$ cat config.mk
export PLATFORM = asap7
export DESIGN_NAME = stall_controller_flat
export DESIGN_NICKNAME = d
export VERILOG_FILES = /design/src/rtl/stall_controller_if.sv /design/src/rtl/stall_controller.sv /design/src/flat_wrapper.sv
export SDC_FILE = /design/constraint.sdc
export NUM_CORES = 1
export LEC_CHECK = 0
export BUFFER_PORTS_ARGS = -buffer_cell BUFx2_ASAP7_75t_R
export CAP_MARGIN = 10
export CORE_ASPECT_RATIO = 1.1
export CORE_MARGIN = 1.2
export CORE_UTILIZATION = 49
export CORNER = BC
export DETAILED_ROUTE_END_ITERATION = 16
export PLACE_DENSITY = 0.74
export SLEW_MARGIN = 15
export SYNTH_ARGS = -nofsm -noshare
export SYNTH_HDL_FRONTEND = slang
export SYNTH_SLANG_ARGS = --single-unit
export TNS_END_PERCENT = 5
$ cat constraint.sdc
# times in ps, capacitances in fF
create_clock -name CLK -period 340 [get_ports CLK]
set_input_delay 0 -clock CLK [delete_from_list [all_inputs] [get_ports CLK]]
set_output_delay 0 -clock CLK [all_outputs]
set_load 10 [all_outputs]
$ cat src/rtl/stall_controller_if.sv
// Bundles the hazard inputs and the hold/flush/PC-enable outputs exchanged
// between the datapath and the stall controller.
interface stall_controller_if #(
  parameter int NREGS = 4,
  parameter int REGW  = 5,
  parameter int CNTW  = 16
);
  logic             ihit;
  logic             dhit;
  logic             dmemreq;
  logic             ex_memread;
  logic [REGW-1:0]  ex_rd;
  logic [REGW-1:0]  id_rs;
  logic [REGW-1:0]  id_rt;
  logic             id_rs_used;
  logic             id_rt_used;
  logic             ex_mdu_start;
  logic             ex_branch_taken;
  logic             halt_in;
  logic [NREGS-1:0] stall;
  logic [NREGS-1:0] flush;
  logic             pc_wen;
  logic             mdu_busy;
  logic             halted;
  logic [CNTW-1:0]  stall_cnt;

  // The controller side: consumes hazard information, drives pipeline enables.
  modport master (
    input  ihit, dhit, dmemreq, ex_memread, ex_rd, id_rs, id_rt,
           id_rs_used, id_rt_used, ex_mdu_start, ex_branch_taken, halt_in,
    output stall, flush, pc_wen, mdu_busy, halted, stall_cnt
  );

  // The datapath side: reports hazards, obeys the enables.
  modport slave (
    output ihit, dhit, dmemreq, ex_memread, ex_rd, id_rs, id_rt,
           id_rs_used, id_rt_used, ex_mdu_start, ex_branch_taken, halt_in,
    input  stall, flush, pc_wen, mdu_busy, halted, stall_cnt
  );
endinterface

$ cat src/rtl/stall_controller.sv
// Pipeline stall/flush controller: multi-bubble load-use interlock,
// multicycle-execute window, data-memory wait, sticky halt and a saturating
// stall-cycle counter. Outputs are per-latch hold/flush enables and PC write.
module stall_controller #(
  parameter int NREGS      = 4,
  parameter int REGW       = 5,
  parameter int LU_BUBBLES = 1,
  parameter int MDU_LAT    = 4,
  parameter int CNTW       = 16
) (
  input logic               CLK,
  input logic               nRST,
  stall_controller_if.master bus
);

  typedef enum logic [1:0] {RUN, LOADUSE, MDU, HALT} state_t;

  localparam logic [2:0]      LU_INIT  = 3'(LU_BUBBLES - 1);
  localparam logic [3:0]      MDU_INIT = 4'(MDU_LAT - 1);
  localparam logic [CNTW-1:0] CNT_MAX  = '1;

  state_t           state, next_state;
  logic [2:0]       bcnt, next_bcnt;
  logic [3:0]       mcnt, next_mcnt;
  logic             luhaz, memwait, mdu_active;
  logic [NREGS-1:0] stall, flush;
  logic             pc_wen, mdu_busy, halted;
  logic [CNTW-1:0]  stall_cnt;

  assign luhaz = bus.ex_memread && (bus.ex_rd != REGW'(0)) &&
                 ((bus.id_rs_used && (bus.ex_rd == bus.id_rs)) ||
                  (bus.id_rt_used && (bus.ex_rd == bus.id_rt)));
  assign memwait = bus.dmemreq && !bus.dhit;

  // The multicycle window includes the cycle the op enters EX.
  assign mdu_active = (state == MDU) ||
                      (bus.ex_mdu_start && ((state == RUN) || (state == LOADUSE)));

  // Next state: halt wins even over a memory wait; otherwise a wait freezes everything.
  always_comb begin
    next_state = state;
    next_bcnt  = bcnt;
    next_mcnt  = mcnt;
    if (state != HALT && bus.halt_in) begin
      next_state = HALT;
    end else if (!memwait) begin
      case (state)
        RUN: begin
          if (bus.ex_mdu_start) begin
            next_state = MDU;
            next_mcnt  = MDU_INIT;
          end else if (bus.ex_branch_taken) begin
            next_state = RUN;
          end else if (LU_BUBBLES > 1 && luhaz) begin
            next_state = LOADUSE;
            next_bcnt  = LU_INIT;
          end
        end
        LOADUSE: begin
          if (bus.ex_mdu_start) begin
            next_state = MDU;
            next_mcnt  = MDU_INIT;
          end else if (bus.ex_branch_taken || bcnt <= 3'd1) begin
            next_state = RUN;
          end else begin
            next_bcnt = bcnt - 3'd1;
          end
        end
        MDU: begin
          if (mcnt <= 4'd1) next_state = RUN;
          else              next_mcnt  = mcnt - 4'd1;
        end
        default: next_state = HALT;
      endcase
    end
  end

  // Output enables in strict priority order; reset forces everything quiet.
  always_comb begin
    stall    = '0;
    flush    = '0;
    pc_wen   = 1'b0;
    mdu_busy = 1'b0;
    halted   = 1'b0;
    if (!nRST) begin
      pc_wen = 1'b0;
    end else if (state == HALT) begin
      stall  = '1;
      halted = 1'b1;
    end else begin
      mdu_busy = mdu_active;
      if (memwait) begin
        stall = '1;
      end else if (mdu_active) begin
        stall[1:0] = 2'b11;
        flush[2]   = 1'b1;
      end else if (bus.ex_branch_taken) begin
        flush[1:0] = 2'b11;
        pc_wen     = 1'b1;
      end else if ((luhaz && state == RUN) || state == LOADUSE) begin
        stall[0] = 1'b1;
        flush[1] = 1'b1;
      end else if (!bus.ihit) begin
        flush[0] = 1'b1;
      end else begin
        pc_wen = 1'b1;
      end
    end
  end

  // State, bubble/latency counters and the saturating stall counter.
  always_ff @(posedge CLK) begin
    if (!nRST) begin
      state     <= RUN;
      bcnt      <= '0;
      mcnt      <= '0;
      stall_cnt <= '0;
    end else begin
      state <= next_state;
      bcnt  <= next_bcnt;
      mcnt  <= next_mcnt;
      if (!pc_wen && state != HALT && stall_cnt != CNT_MAX)
        stall_cnt <= stall_cnt + CNTW'(1);
    end
  end

  assign bus.stall     = stall;
  assign bus.flush     = flush;
  assign bus.pc_wen    = pc_wen;
  assign bus.mdu_busy  = mdu_busy;
  assign bus.halted    = halted;
  assign bus.stall_cnt = stall_cnt;

endmodule

$ cat src/flat_wrapper.sv
// flat-port wrapper written by rule: the top's interface ports become plain ports
module stall_controller_flat 
#(
  parameter int NREGS      = 4,
  parameter int REGW       = 5,
  parameter int LU_BUBBLES = 1,
  parameter int MDU_LAT    = 4,
  parameter int CNTW       = 16
)
  (CLK, nRST, bus_ihit, bus_dhit, bus_dmemreq, bus_ex_memread, bus_ex_rd, bus_id_rs, bus_id_rt, bus_id_rs_used, bus_id_rt_used, bus_ex_mdu_start, bus_ex_branch_taken, bus_halt_in, bus_stall, bus_flush, bus_pc_wen, bus_mdu_busy, bus_halted, bus_stall_cnt);
  stall_controller_if #(.NREGS(NREGS), .REGW(REGW), .CNTW(CNTW)) bus_i ();
  input logic CLK;
  input logic nRST;
  input wire logic [$bits(bus_i.ihit)-1:0] bus_ihit;
  input wire logic [$bits(bus_i.dhit)-1:0] bus_dhit;
  input wire logic [$bits(bus_i.dmemreq)-1:0] bus_dmemreq;
  input wire logic [$bits(bus_i.ex_memread)-1:0] bus_ex_memread;
  input wire logic [$bits(bus_i.ex_rd)-1:0] bus_ex_rd;
  input wire logic [$bits(bus_i.id_rs)-1:0] bus_id_rs;
  input wire logic [$bits(bus_i.id_rt)-1:0] bus_id_rt;
  input wire logic [$bits(bus_i.id_rs_used)-1:0] bus_id_rs_used;
  input wire logic [$bits(bus_i.id_rt_used)-1:0] bus_id_rt_used;
  input wire logic [$bits(bus_i.ex_mdu_start)-1:0] bus_ex_mdu_start;
  input wire logic [$bits(bus_i.ex_branch_taken)-1:0] bus_ex_branch_taken;
  input wire logic [$bits(bus_i.halt_in)-1:0] bus_halt_in;
  output wire logic [$bits(bus_i.stall)-1:0] bus_stall;
  output wire logic [$bits(bus_i.flush)-1:0] bus_flush;
  output wire logic [$bits(bus_i.pc_wen)-1:0] bus_pc_wen;
  output wire logic [$bits(bus_i.mdu_busy)-1:0] bus_mdu_busy;
  output wire logic [$bits(bus_i.halted)-1:0] bus_halted;
  output wire logic [$bits(bus_i.stall_cnt)-1:0] bus_stall_cnt;
  assign bus_i.ihit = bus_ihit;
  assign bus_i.dhit = bus_dhit;
  assign bus_i.dmemreq = bus_dmemreq;
  assign bus_i.ex_memread = bus_ex_memread;
  assign bus_i.ex_rd = bus_ex_rd;
  assign bus_i.id_rs = bus_id_rs;
  assign bus_i.id_rt = bus_id_rt;
  assign bus_i.id_rs_used = bus_id_rs_used;
  assign bus_i.id_rt_used = bus_id_rt_used;
  assign bus_i.ex_mdu_start = bus_ex_mdu_start;
  assign bus_i.ex_branch_taken = bus_ex_branch_taken;
  assign bus_i.halt_in = bus_halt_in;
  assign bus_stall = bus_i.stall;
  assign bus_flush = bus_i.flush;
  assign bus_pc_wen = bus_i.pc_wen;
  assign bus_mdu_busy = bus_i.mdu_busy;
  assign bus_halted = bus_i.halted;
  assign bus_stall_cnt = bus_i.stall_cnt;
  stall_controller #(.NREGS(NREGS), .REGW(REGW), .LU_BUBBLES(LU_BUBBLES), .MDU_LAT(MDU_LAT), .CNTW(CNTW)) u_core (.CLK(CLK), .nRST(nRST), .bus(bus_i));
endmodule
# Yosys cells after proc, flatten, opt, wreduce, memory -nomap -nowiden
# Index checks and enable logic that the tools add are counted.
# Widths: inputs -> output; s select.
totals:
  ff_bits: 25
  latchBits: 0
  mem_bits_rw: 0
  romBits: 0
  out_inout_bits: 27
  n_memories: 0
op_classes:
  addsub: 3
  n_mul: 0
  div: 0
  order_cmp: 2
  eq_ne: 13
  shift: 0
  muxes: 37
  bitwise_logic: 4
  n_reduce_logical: 24
ops:
  columns: ["op", "n"]
  rows:
  - ["$mux 2", 11]
  - ["$mux 1", 17]
  - ["$add 16x1->16 const B", 1]
  - ["$mux 4", 4]
  - ["$ne 16x16->1 const B", 1]
  - ["$eq 5x5->1", 2]
  - ["$logic_and 1x1->1", 10]
  - ["$reduce_and 5->1", 2]
  - ["$mux 3", 3]
  - ["$ne 4x4->1 const B", 2]
  - ["$pmux 4 s2", 1]
  - ["$ne 2x2->1 const B", 3]
  - ["$pmux 2 s3", 1]
  - ["$logic_or 1x1->1", 5]
  - ["$reduce_bool 5->1", 1]
  - ["$eq 2x2->1 const B", 2]
  - ["$le 4x1->1 const B", 1]
  - ["$not 1->1", 4]
  - ["$reduce_and 4->1", 1]
  - ["$sub 4x1->4 const B", 1]
  - ["$le 3x1->1 const B", 1]
  - ["$ne 3x3->1 const B", 1]
  - ["$sub 3x1->3 const B", 1]
  - ["$eq 2x1->1 const B", 1]
  - ["other kinds (5)", 6]

# Logic depth before layout (Yosys ltp)
# Gate-level depths: netlist of the first run.
logic_depth:
  ltp_word: 15
  ltp_mapped: 8
  ltp_nobuf: 7

# Least setup slack after synthesis of the first run
# Ideal clock, no wire load.
synth_path:
  path_type: "register to register"
  from: "register u_core.stall_cnt[1] (netlist: u_core.bus.stall_cnt[1])"
  to: "register u_core.stall_cnt[6] (netlist: u_core.bus.stall_cnt[6])"
  t_arrival_ps: 232.7
  required_ps: 324.8
  slack_ps: 92.1
  stages_incl_launch_ff: 9
  path_buffers: 1
  cell_sequence: "DFFHQNx1 -> OR5x1 -> OR5x1 -> OR3x1 -> OR2x2 -> AND4x2 -> BUFx6f -> NAND3x1 -> AND3x2"
synth_between:
  elab_chain_len: 2
synth_rtl:
  columns: ["element", "line_no", "source"]
  rows:
  - ["start, declared", "stall_controller.sv:28", "logic [CNTW-1:0] stall_cnt;"]
  - ["start signal, assigned", "stall_controller.sv:123", "stall_cnt <= stall_cnt + CNTW'(1);"]
  - ["parallel branches: the longest is 2 deep, another holds $add 16x1->16", null, null]
# Parallel ways; which one is timed is not known.
# A chain may end at the register's enable or synchronous reset.

# Final worst setup path of the first run
# Same ends and word-level chain as after synthesis.

==> results of run 1 <==
-- final timing paths --
kind | to | depth (start not counted)
worst max-delay path | u_core.bus.stall_cnt[6]$_SDFFE_PN0P_ | 7
worst min-delay path | u_core.bus.stall_cnt[1]$_SDFFE_PN0P_ | 3
worst max register to register | u_core.bus.stall_cnt[6]$_SDFFE_PN0P_ | 7
worst min register to register | u_core.bcnt[2]$_SDFFE_PN0P_ | 1
-- state kept, by name, indices dropped and copies added (netlist names) --
name                  cells
u_core.mcnt               4
u_core.bcnt               3
u_core.state              2
u_core.bus.stall_cnt     16
-- metal layers --
metal | part of all wire [%] | GRT usage, % | wire, um
M7 | 0 | 0 | 0
M5 | 6.7 | 3.06 | 31
M6 | 0 | 0 | 0
M3 | 48 | 13.6 | 226
M4 | 6.4 | 2.34 | 30
M2 | 38 | 12.6 | 176
-- final cells by class --
| cell class | count | area (um2) |
|---|---|---|
| clock buffers | 3 | 0.219 |
| clock inverters | 1 | 0.117 |
| fillers | 293 | 17.3 |
| inverters | 29 | 1.27 |
| multi-input cells | 141 | 15.2 |
| flip-flops and latches | 25 | 7.29 |
| well taps | 52 | 1.52 |
| tie cells | 1 | 0.0437 |
| repair buffers | 55 | 4.02 |
-- power by group through the flow --
stage / sequential [mW] / combinational (mW) / clock (mW)
after floorplan: 0.123 / 0.0699 / 0
after global placement: 0.123 / 0.0834 / 0
after detailed placement: 0.123 / 0.0838 / 0
after CTS: 0.119 / 0.0850 / 0.0547
after global routing: 0.119 / 0.0881 / 0.0580
final: 0.119 / 0.0845 / 0.0547
-- per-stage QoR --
step	instances	hold WS, ps	instance area (um2)	total power [mW]	setup WS, ps
finish	307	6.30	29.7	0.258	67.0
global route	307	5.55	29.7	0.265	58.5
CTS	307	5.82	29.7	0.259	67.9
detailed placement	300	36.2	29.1	0.207	67.8
global placement	300	35.6	29.1	0.207	70.4
floorplan	205	17.9	24.6	0.193	92.1
-- logic make-up (layout without fill, tap and decap cells) --
family,after synthesis,count (layout),share of synthesized area [%]
xor+xnor,11,11,7.16
simple gates,83,83,31.7
flops,25,25,29.6
other cells,1,1,0.178
buf+inv,38,88,8.41
compound gates,47,47,22.9
-- cells in the mapped netlist, drive strengths merged (2+ instances only) --
cell    number  share of area, %
AND2        13               4.6
AND3        20               7.2
AND4         5               2.1
AO21        13               4.6
AO31         3               2.8
AOI21        8               3.8
AOI211       2               1.4
BUF          9               3.3
DFFHQN      25                30
INV         29               5.2
NAND2       12               4.3
NAND3        2               1.3
NOR2         5               1.8
OA21         5               2.1
OA211        8               3.8
OAI21        6               2.8
OR2          6               2.1
OR3          9               3.4
OR4          5               2.1
OR5          5               2.4
XNOR2       11               7.2
-- worst register-to-register path, stage delays in order (launching register included) --
cell and delay [ps]:
DFFHQNx1 47, OR5x1 38, OR5x1 37, OR3x1 26
OR2x2 20, AND4x2 39, NAND3x1 35, AND3x2 24
-- timing repair --
item	CTS	global route
setup buffers	0	0
setup endpoints to repair	0	0
hold buffers	3	0
endpoints found under the hold margin	13	0
==> flow_summary.ini, run 1 <==
[routing]
wl_um = 466
via_per_inst = 6.17
ant_nets = 0
wl_per_cell_um = 1.52
drtIter0Drc = 26
drc = 0
via_count = 1893
dr.pass1.iters = 3

[grt]
grt_start_max_net_pins = 29
grt_usage_pct = 6.51
gr-total-overflow = 0
grt_pass1_wl_um = 796
grt_pass1_vias = 1970

[sta]
setup_violations = 0
tns_ps = 0
skew_ps = 4.00
hold_violations = 0
worst_pin_slew_ps = 83.1
timing.final.crit_share_pct = 80.3
maxSlewHeadroom_pct = 74.0
min_period_ps = 273
maxSlewViolCount = 0
clock.fmax_mhz = 3660
grt_setup_unrepaired = false

[finish]
nets = 282
layout_common_cells = BUFx2 (57), INVx1 (29), DFFHQNx1 (25), AND3x1 (19)
final_common_cell = BUFx2
drive_above_1_share_pct = 43.1
antenna_cells = 0
fin_util_pct = 63.2
area_growth_pct = 20.6

[place]
place.gp.congestion = 0.516
place_hpwl_um = 379
portBuffers = 51

[synth]
ys_types = 30
syn_nets = 231
avgSynthCellArea_um2 = 0.120
ys_seq_area_share_pct = 29.6
syn_area_um2 = 24.6
ys.warnings.count = 1
syn_inst = 205
ys_async_sr_fraction_pct = 0
synth-seq-cells = 25
ys.flop_type = DFFHQNx1

[power]
power_density_nw_per_um2 = 8690
ir_drop_mv = 2.32
swShare_pct = 36.2
switchingPower_mw = 0.0934
internal_power_mw = 0.165
power.clock.fraction_pct = 21.2
pwr-share-comb_pct = 32.7
pwr-share-seq_pct = 46.1
leakagePower_nw = 19.1

[run_status]
outcome = finished, final reports clean

[setup_path]
start_kind = flop
cp_top_family = simple AND/OR/NAND/NOR gates
crit_top_cell = OR5x1
critPathLaunch = u_core.bus.stall_cnt[1]$_SDFFE_PN0P_
crit_type = reg2reg
r2r-start = u_core.bus.stall_cnt[1]$_SDFFE_PN0P_
cp_slowest_stage_delay_ps = 47
cpMaxStageDelayCell = DFFHQNx1
cp.required_ps = 373
cp-end-kind = flop
crit_fanout = 23
ff2ff_setup_slack_ps = 67
cp_num_buf_inv = 0
arrival_ps = 306
crit_chain = OR5x1, OR5x1, OR3x1, OR2x2, AND4x2, NAND3x1, AND3x2

[floorplanning]
die-area_um2 = 90.1
ios = 53
die_height_um = 9.84
start_util_pct = 52.4
die_w_um = 9.16
core_um2 = 47.0
std_cell_rows = 26

[run]
max_cap_viol_count = 0

[clock_tree]
clk_path_buf_depth = 2
cts_root_buf = BUFx2
post_cts_resized = 0
cts_tree = built
numCtsBuffers = 3
clkTransAtPathRegs_ps = 36
clock_sinks = 25
clk_latency_ps = 39
htreeDepth = 1

[worst_hold_path]
worst_hold_path_type = in2reg
hold_start = nRST
(Power assumes the default switching activity.)
==> run 2, diff against run 1 <==
- ABC_AREA: default -> 1
- PLACE_DENSITY: 0.74 -> 0.75
- clock period: 340 -> 235 ps (I/O delays scaled with it)
==> flow_summary.ini, run 2 <==
[finish]
regArea_um2 = 7.30
layout_common_cells = BUFx2 (59), INVx1 (41), NAND2x1 (31), DFFHQNx1 (24), AOI21x1 (23)
fill_cells = 322
nets = 328
top_register = u_core.bus.stall_cnt
reg_top3 = u_core.bus.stall_cnt: 16 flops, u_core.mcnt: 4 flops, u_core.bcnt: 3 flops
layoutNonFillerInstCount = 359
final_common_cell = BUFx2
finish.instance_area_um2 = 34.8
antenna_cells = 0
largest_reg_flops = 16
multi_input_area_um2 = 18.5
fin_util_pct = 61.5
drive_above_1_share_pct = 37.9
area_growth_pct = 21.4

[synth]
ys_types = 31
ys_async_sr_fraction_pct = 0
avgSynthCellArea_um2 = 0.119
synth-seq-cells = 25
synth_top_cells_by_count = INVx1 (41), NAND2x1 (31), DFFHQNx1 (25)
synth_top_area_share_pct = 25.4
synth_compound_gate_area_share_pct = 25.8
syn_area_um2 = 28.7
yosys.area.top_type = DFFHQNx1
syn_inst = 241
synthMostInstantiatedCell = INVx1
synth_fa_ha_area_share_pct = 0
syn_nets = 267
yosys.area_share.xor_xnor_pct = 8.38
ys.warnings.count = 1
netlist_top_cells_area = DFFHQNx1 (25%), NAND2x1 (9.5%), AOI21x1 (9.3%)
synthSimpleGateAreaFrac_pct = 30.2
synth_comb_area_leader = simple AND/OR/NAND/NOR gates
ys_seq_area_share_pct = 25.4
ys.flop_type = DFFHQNx1

[worst_hold_path]
hold_start = bus_dmemreq
worst_hold_path_type = in2reg

[sta]
grt_setup_unrepaired = true
skew_ps = 3.02
min_period_ps = 225
setup_violations = 0
maxSlewViolCount = 0
maxSlewHeadroom_pct = 80.2
timing.final.crit_share_pct = 95.7
layout_setup_ws_ps = 10.1
hold_violations = 0
worst_pin_slew_ps = 63.5
clock.fmax_mhz = 4450

[grt]
grt_usage_pct = 6.17
grt_use_m4_pct = 3.01
grt_start_max_net_pins = 20
gr-total-overflow = 0
grtUsagem2_pct = 13.4
grt_busiest_layer = M2
grt_pass1_wl_um = 846
grt_pass1_vias = 2030
grt_util_m3_pct = 11.7

[place]
portBuffers = 51
dpl_cell_area_um2 = 33.9
place_hpwl_um = 392
dp.cells = 348
dpl_worst_slack_ps = 6.45
place.gp.congestion = 0.537

[setup_path]
cpMaxStageDelayCell = DFFHQNx1
r2r-start = u_core.bus.stall_cnt[1]$_SDFFE_PN0P_
arrival_ps = 250
ff2ff_setup_slack_ps = 10
cp.required_ps = 260
crit_chain = NOR2x2, NAND3x2, NOR3x2, NAND3x2, NOR2x2, NAND3x2, NOR2x2, NOR2x2, BUFx6f, NAND2x1, AOI21x1
cp-end-kind = flop
critPathLaunch = u_core.bus.stall_cnt[1]$_SDFFE_PN0P_
cp_slowest_stage_delay_ps = 53
crit_type = reg2reg
crit_fanout = 6
crit_top_cell = NOR2x2
start_kind = flop

[floorplanning]
start_util_pct = 50.6
die-area_um2 = 101
ios = 53
std_cell_rows = 29
die_height_um = 10.4
core_um2 = 56.7
die_w_um = 9.70

[routing]
wl_per_cell_um = 1.34
ant_nets = 0
wl_um = 482
via_per_inst = 5.67
drc = 0
via_count = 2036
drtIter0Drc = 25
dr.pass1.iters = 4

[power]
leakagePower_nw = 21.5
ir_drop_mv = 3.00
power_density_nw_per_um2 = 11200

[clock_tree]
cts_tree = built
numCtsBuffers = 3
clock_sinks = 25
clkTransAtPathRegs_ps = 31
clk_path_buf_depth = 2
cts_root_buf = BUFx2
clk_latency_ps = 37
htreeDepth = 1

[run]
max_cap_viol_count = 0

[run_status]
outcome = finished, final reports clean
==> run 2: cell types whose count changed after synthesis, moves of 7 or more <==
cell / delta
AND3x1: -13
AOI21x1: +15
INVx1: +12
NAND2x1: +19
NOR2x1: +14
OAI21x1: +13
OR3x1: -7
XOR2x2: +10
==> run 2: cell families (layout without fill, tap and decap cells) <==
kind of cell,after synthesis,after routing
AOI/OAI and AO/OA,64,64
xor gates and xnor gates,15,15
buffers and inverters,54,114
DFF,25,25
other,1,1
and+or+nand+nor,82,82
==> run 2: path summary, 6_finish.rpt <==
path / end / cells past startpoint
hold reg to reg: u_core.bcnt[2]$_SDFFE_PN0P_ / 2
setup / recovery: u_core.bus.stall_cnt[12]$_SDFFE_PN0P_ / 11
setup reg to reg: u_core.bus.stall_cnt[12]$_SDFFE_PN0P_ / 11
hold / removal: u_core.bcnt[0]$_SDFFE_PN0P_ / 4
==> run 2: layer usage <==
| layer | part of all wire [%] | routed length (um) |
|---|---|---|
| M7 | 0 | 0 |
| M6 | 0 | 0 |
| M5 | 3.7 | 18 |
| M2 | 39 | 189 |
| M4 | 10 | 50 |
| M3 | 46 | 224 |
==> run 2: critical path, delay by kind of cell, from the launching register on <==
| kind | cells | cell delay (ps) |
|---|---|---|
| AOI/OAI and AO/OA | 1 | 9 |
| DFF | 1 | 53 |
| buffers and inverters | 1 | 17 |
| and+or+nand+nor | 9 | 131 |
==> run 2: timing repair <==
action                     in CTS  in global routing
hold buffers                    4                  0
resized for setup               0                  0
hold endpoints to repair        6                  0
setup buffers                   0                  3
setup endpoints to repair       0                 14
==> run 2: cell type report <==
cell class | instances | share of cell area [%]
Multi-Input combinational cell | 161 | 53.0
Sequential cell | 25 | 21.0
Tie cell | 1 | 0.126
Inverter | 45 | 5.90
Clock buffer | 4 | 0.837
Tap cell | 58 | 4.85
Timing Repair Buffer | 65 | 14.4
==> run 2: stage by stage <==
| step | TNS (ps) | power (mW) | hold WS (ps) |
|---|---|---|---|
| 6_report | 0 | 0.391 | 1.64 |
| 5_1_grt | -3.18 | 0.402 | 1.18 |
| 4_1_cts | 0 | 0.387 | 1.70 |
| 3_5_place_dp | 0 | 0.318 | 25.4 |
| 3_3_place_gp | 0 | 0.318 | 24.9 |
| 2_1_floorplan | -21.4 | 0.293 | 8.39 |
==> run 2: where the power goes <==
part	internal [mW]	leakage, nW	switching (mW)
clock network	0.0229	0.174	0.0498
logic	0.0539	17.2	0.0891
registers	0.168	4.13	0.00732
==> run 3, diff against run 2 <==
- PLACE_DENSITY: 0.75 -> 0.73
- clock period: 235 -> 245 ps (I/O delays scaled with it)
==> flow_summary.ini, run 3 (synthesis gave the netlist of run 2 again) <==
[finish]
final_common_cell = BUFx2
fin_util_pct = 61.2
largest_reg_flops = 16
layoutNonFillerInstCount = 358
fill_cells = 311
top_register = u_core.bus.stall_cnt
drive_above_1_share_pct = 37.7
antenna_cells = 0
layout_common_cells = BUFx2 (59), INVx1 (41), NAND2x1 (31), DFFHQNx1 (24), AOI21x1 (23)
area_growth_pct = 20.8
nets = 327
regArea_um2 = 7.30
multi_input_area_um2 = 18.5
reg_top3 = u_core.bus.stall_cnt: 16 flops, u_core.mcnt: 4 flops, u_core.bcnt: 3 flops
finish.instance_area_um2 = 34.7

[routing]
drtIter0Drc = 34
dr_wl_m3_um = 233
drt-m2-wl_um = 205
ant_nets = 0
dr_wl_m4_um = 40
via_per_inst = 5.74
wl_um = 502
via_count = 2054
wl_per_cell_um = 1.40
dr.pass1.iters = 3
drc = 0

[sta]
grt_setup_unrepaired = false
timing.final.crit_share_pct = 93.4
hold_violations = 0
maxSlewHeadroom_pct = 79.2
layout_setup_ws_ps = 16.3
tns_ps = 0
holdWs_ps = 1.95
worst_pin_slew_ps = 66.5
min_period_ps = 229
maxSlewViolCount = 0
setup_violations = 0
clock.fmax_mhz = 4370
skew_ps = 3.42

[worst_hold_path]
worst_hold_path_type = in2reg

[clock_tree]
clk_path_buf_depth = 2
htreeDepth = 1
cts_root_buf = BUFx2
cts_tree = built
numCtsBuffers = 3
clk_latency_ps = 37
clock_sinks = 25
clkTransAtPathRegs_ps = 30

[place]
place.gp.congestion = 0.528
portBuffers = 51
dpl_cell_area_um2 = 33.8
place_hpwl_um = 406
dpl_worst_slack_ps = 8.74
dp.cells = 347

[run]
max_cap_viol_count = 0

[setup_path]
start_kind = flop
cp-end-kind = flop
cp.required_ps = 280
crit_fanout = 15
arrival_ps = 264
crit_type = reg2reg

[floorplanning]
ios = 53
start_util_pct = 50.6
die_height_um = 10.4
core_um2 = 56.7
die-area_um2 = 101
std_cell_rows = 29
die_w_um = 9.70

[power]
ir_drop_mv = 2.83
power_density_nw_per_um2 = 10800
leakagePower_nw = 21.2
report.power.total_mw = 0.374

[grt]
gr-total-overflow = 0
grt_start_max_net_pins = 20
grt_pass1_vias = 2043
grt_usage_pct = 6.30
grt_pass1_wl_um = 877

[run_status]
outcome = finished, final reports clean
## run 3: cell count changes in the layout (fill, tap and decap cells not counted), sizes merged
cell / delta
BUF: -1
## run 3: area by class of cell
class	instances	share of cell area [%]
Multi-Input combinational cell	161	53.2
Sequential cell	25	21.1
Timing Repair Buffer	64	14.0
Inverter	45	5.85
Tap cell	58	4.88
Clock buffer	4	0.841
Tie cell	1	0.126
## run 3: worst paths after layout
path | from | endpoint | slack (ps) | cells after the start
setup / recovery | u_core.bus.stall_cnt[1]$_SDFFE_PN0P_ | u_core.bus.stall_cnt[8]$_SDFFE_PN0P_ | 16 | 10
hold / removal | bus_dmemreq | u_core.bcnt[0]$_SDFFE_PN0P_ | 2 | 4
hold reg to reg | u_core.bcnt[2]$_SDFFE_PN0P_ | u_core.bcnt[2]$_SDFFE_PN0P_ | 46 | 2
setup reg to reg | u_core.bus.stall_cnt[1]$_SDFFE_PN0P_ | u_core.bus.stall_cnt[8]$_SDFFE_PN0P_ | 16 | 10
## run 3: layer usage
metal | up-vias | share of wire (%) | GRT usage (%)
M1 | 877 | - | -
M2 | 1063 | 41 | 13.6
M3 | 91 | 46 | 12.4
M4 | 23 | 8.0 | 2.62
M5 | 0 | 4.6 | 1.97
M6 | 0 | 0 | 0
M7 | - | 0 | 0
## run 3: repair_timing
item,CTS,global route
gates resized for setup,0,1
hold endpoints to repair,6,0
setup buffers,0,3
setup endpoints to repair,0,14
hold buffers,4,0
## run 3: worst max-delay path: stages, from the launching register on
cell and delay (ps):
DFFHQNx2 52, NOR2x2 15, NAND3x2 18, NOR3x2 18, NAND3x2 21, NOR2x2 17
NAND3x2 15, NOR2x2 12, BUFx3 29, OAI21x1 15, AOI21x1 10
## run 3: where the power goes
| group | leakage [nW] | total (mW) | internal [mW] | switching (mW) |
|---|---|---|---|---|
| Clock | 0.174 | 0.0688 | 0.0220 | 0.0468 |
| Combinational | 16.9 | 0.137 | 0.0512 | 0.0854 |
| Sequential | 4.14 | 0.168 | 0.161 | 0.00706 |
| Total | 21.2 | 0.374 | 0.234 | 0.139 |
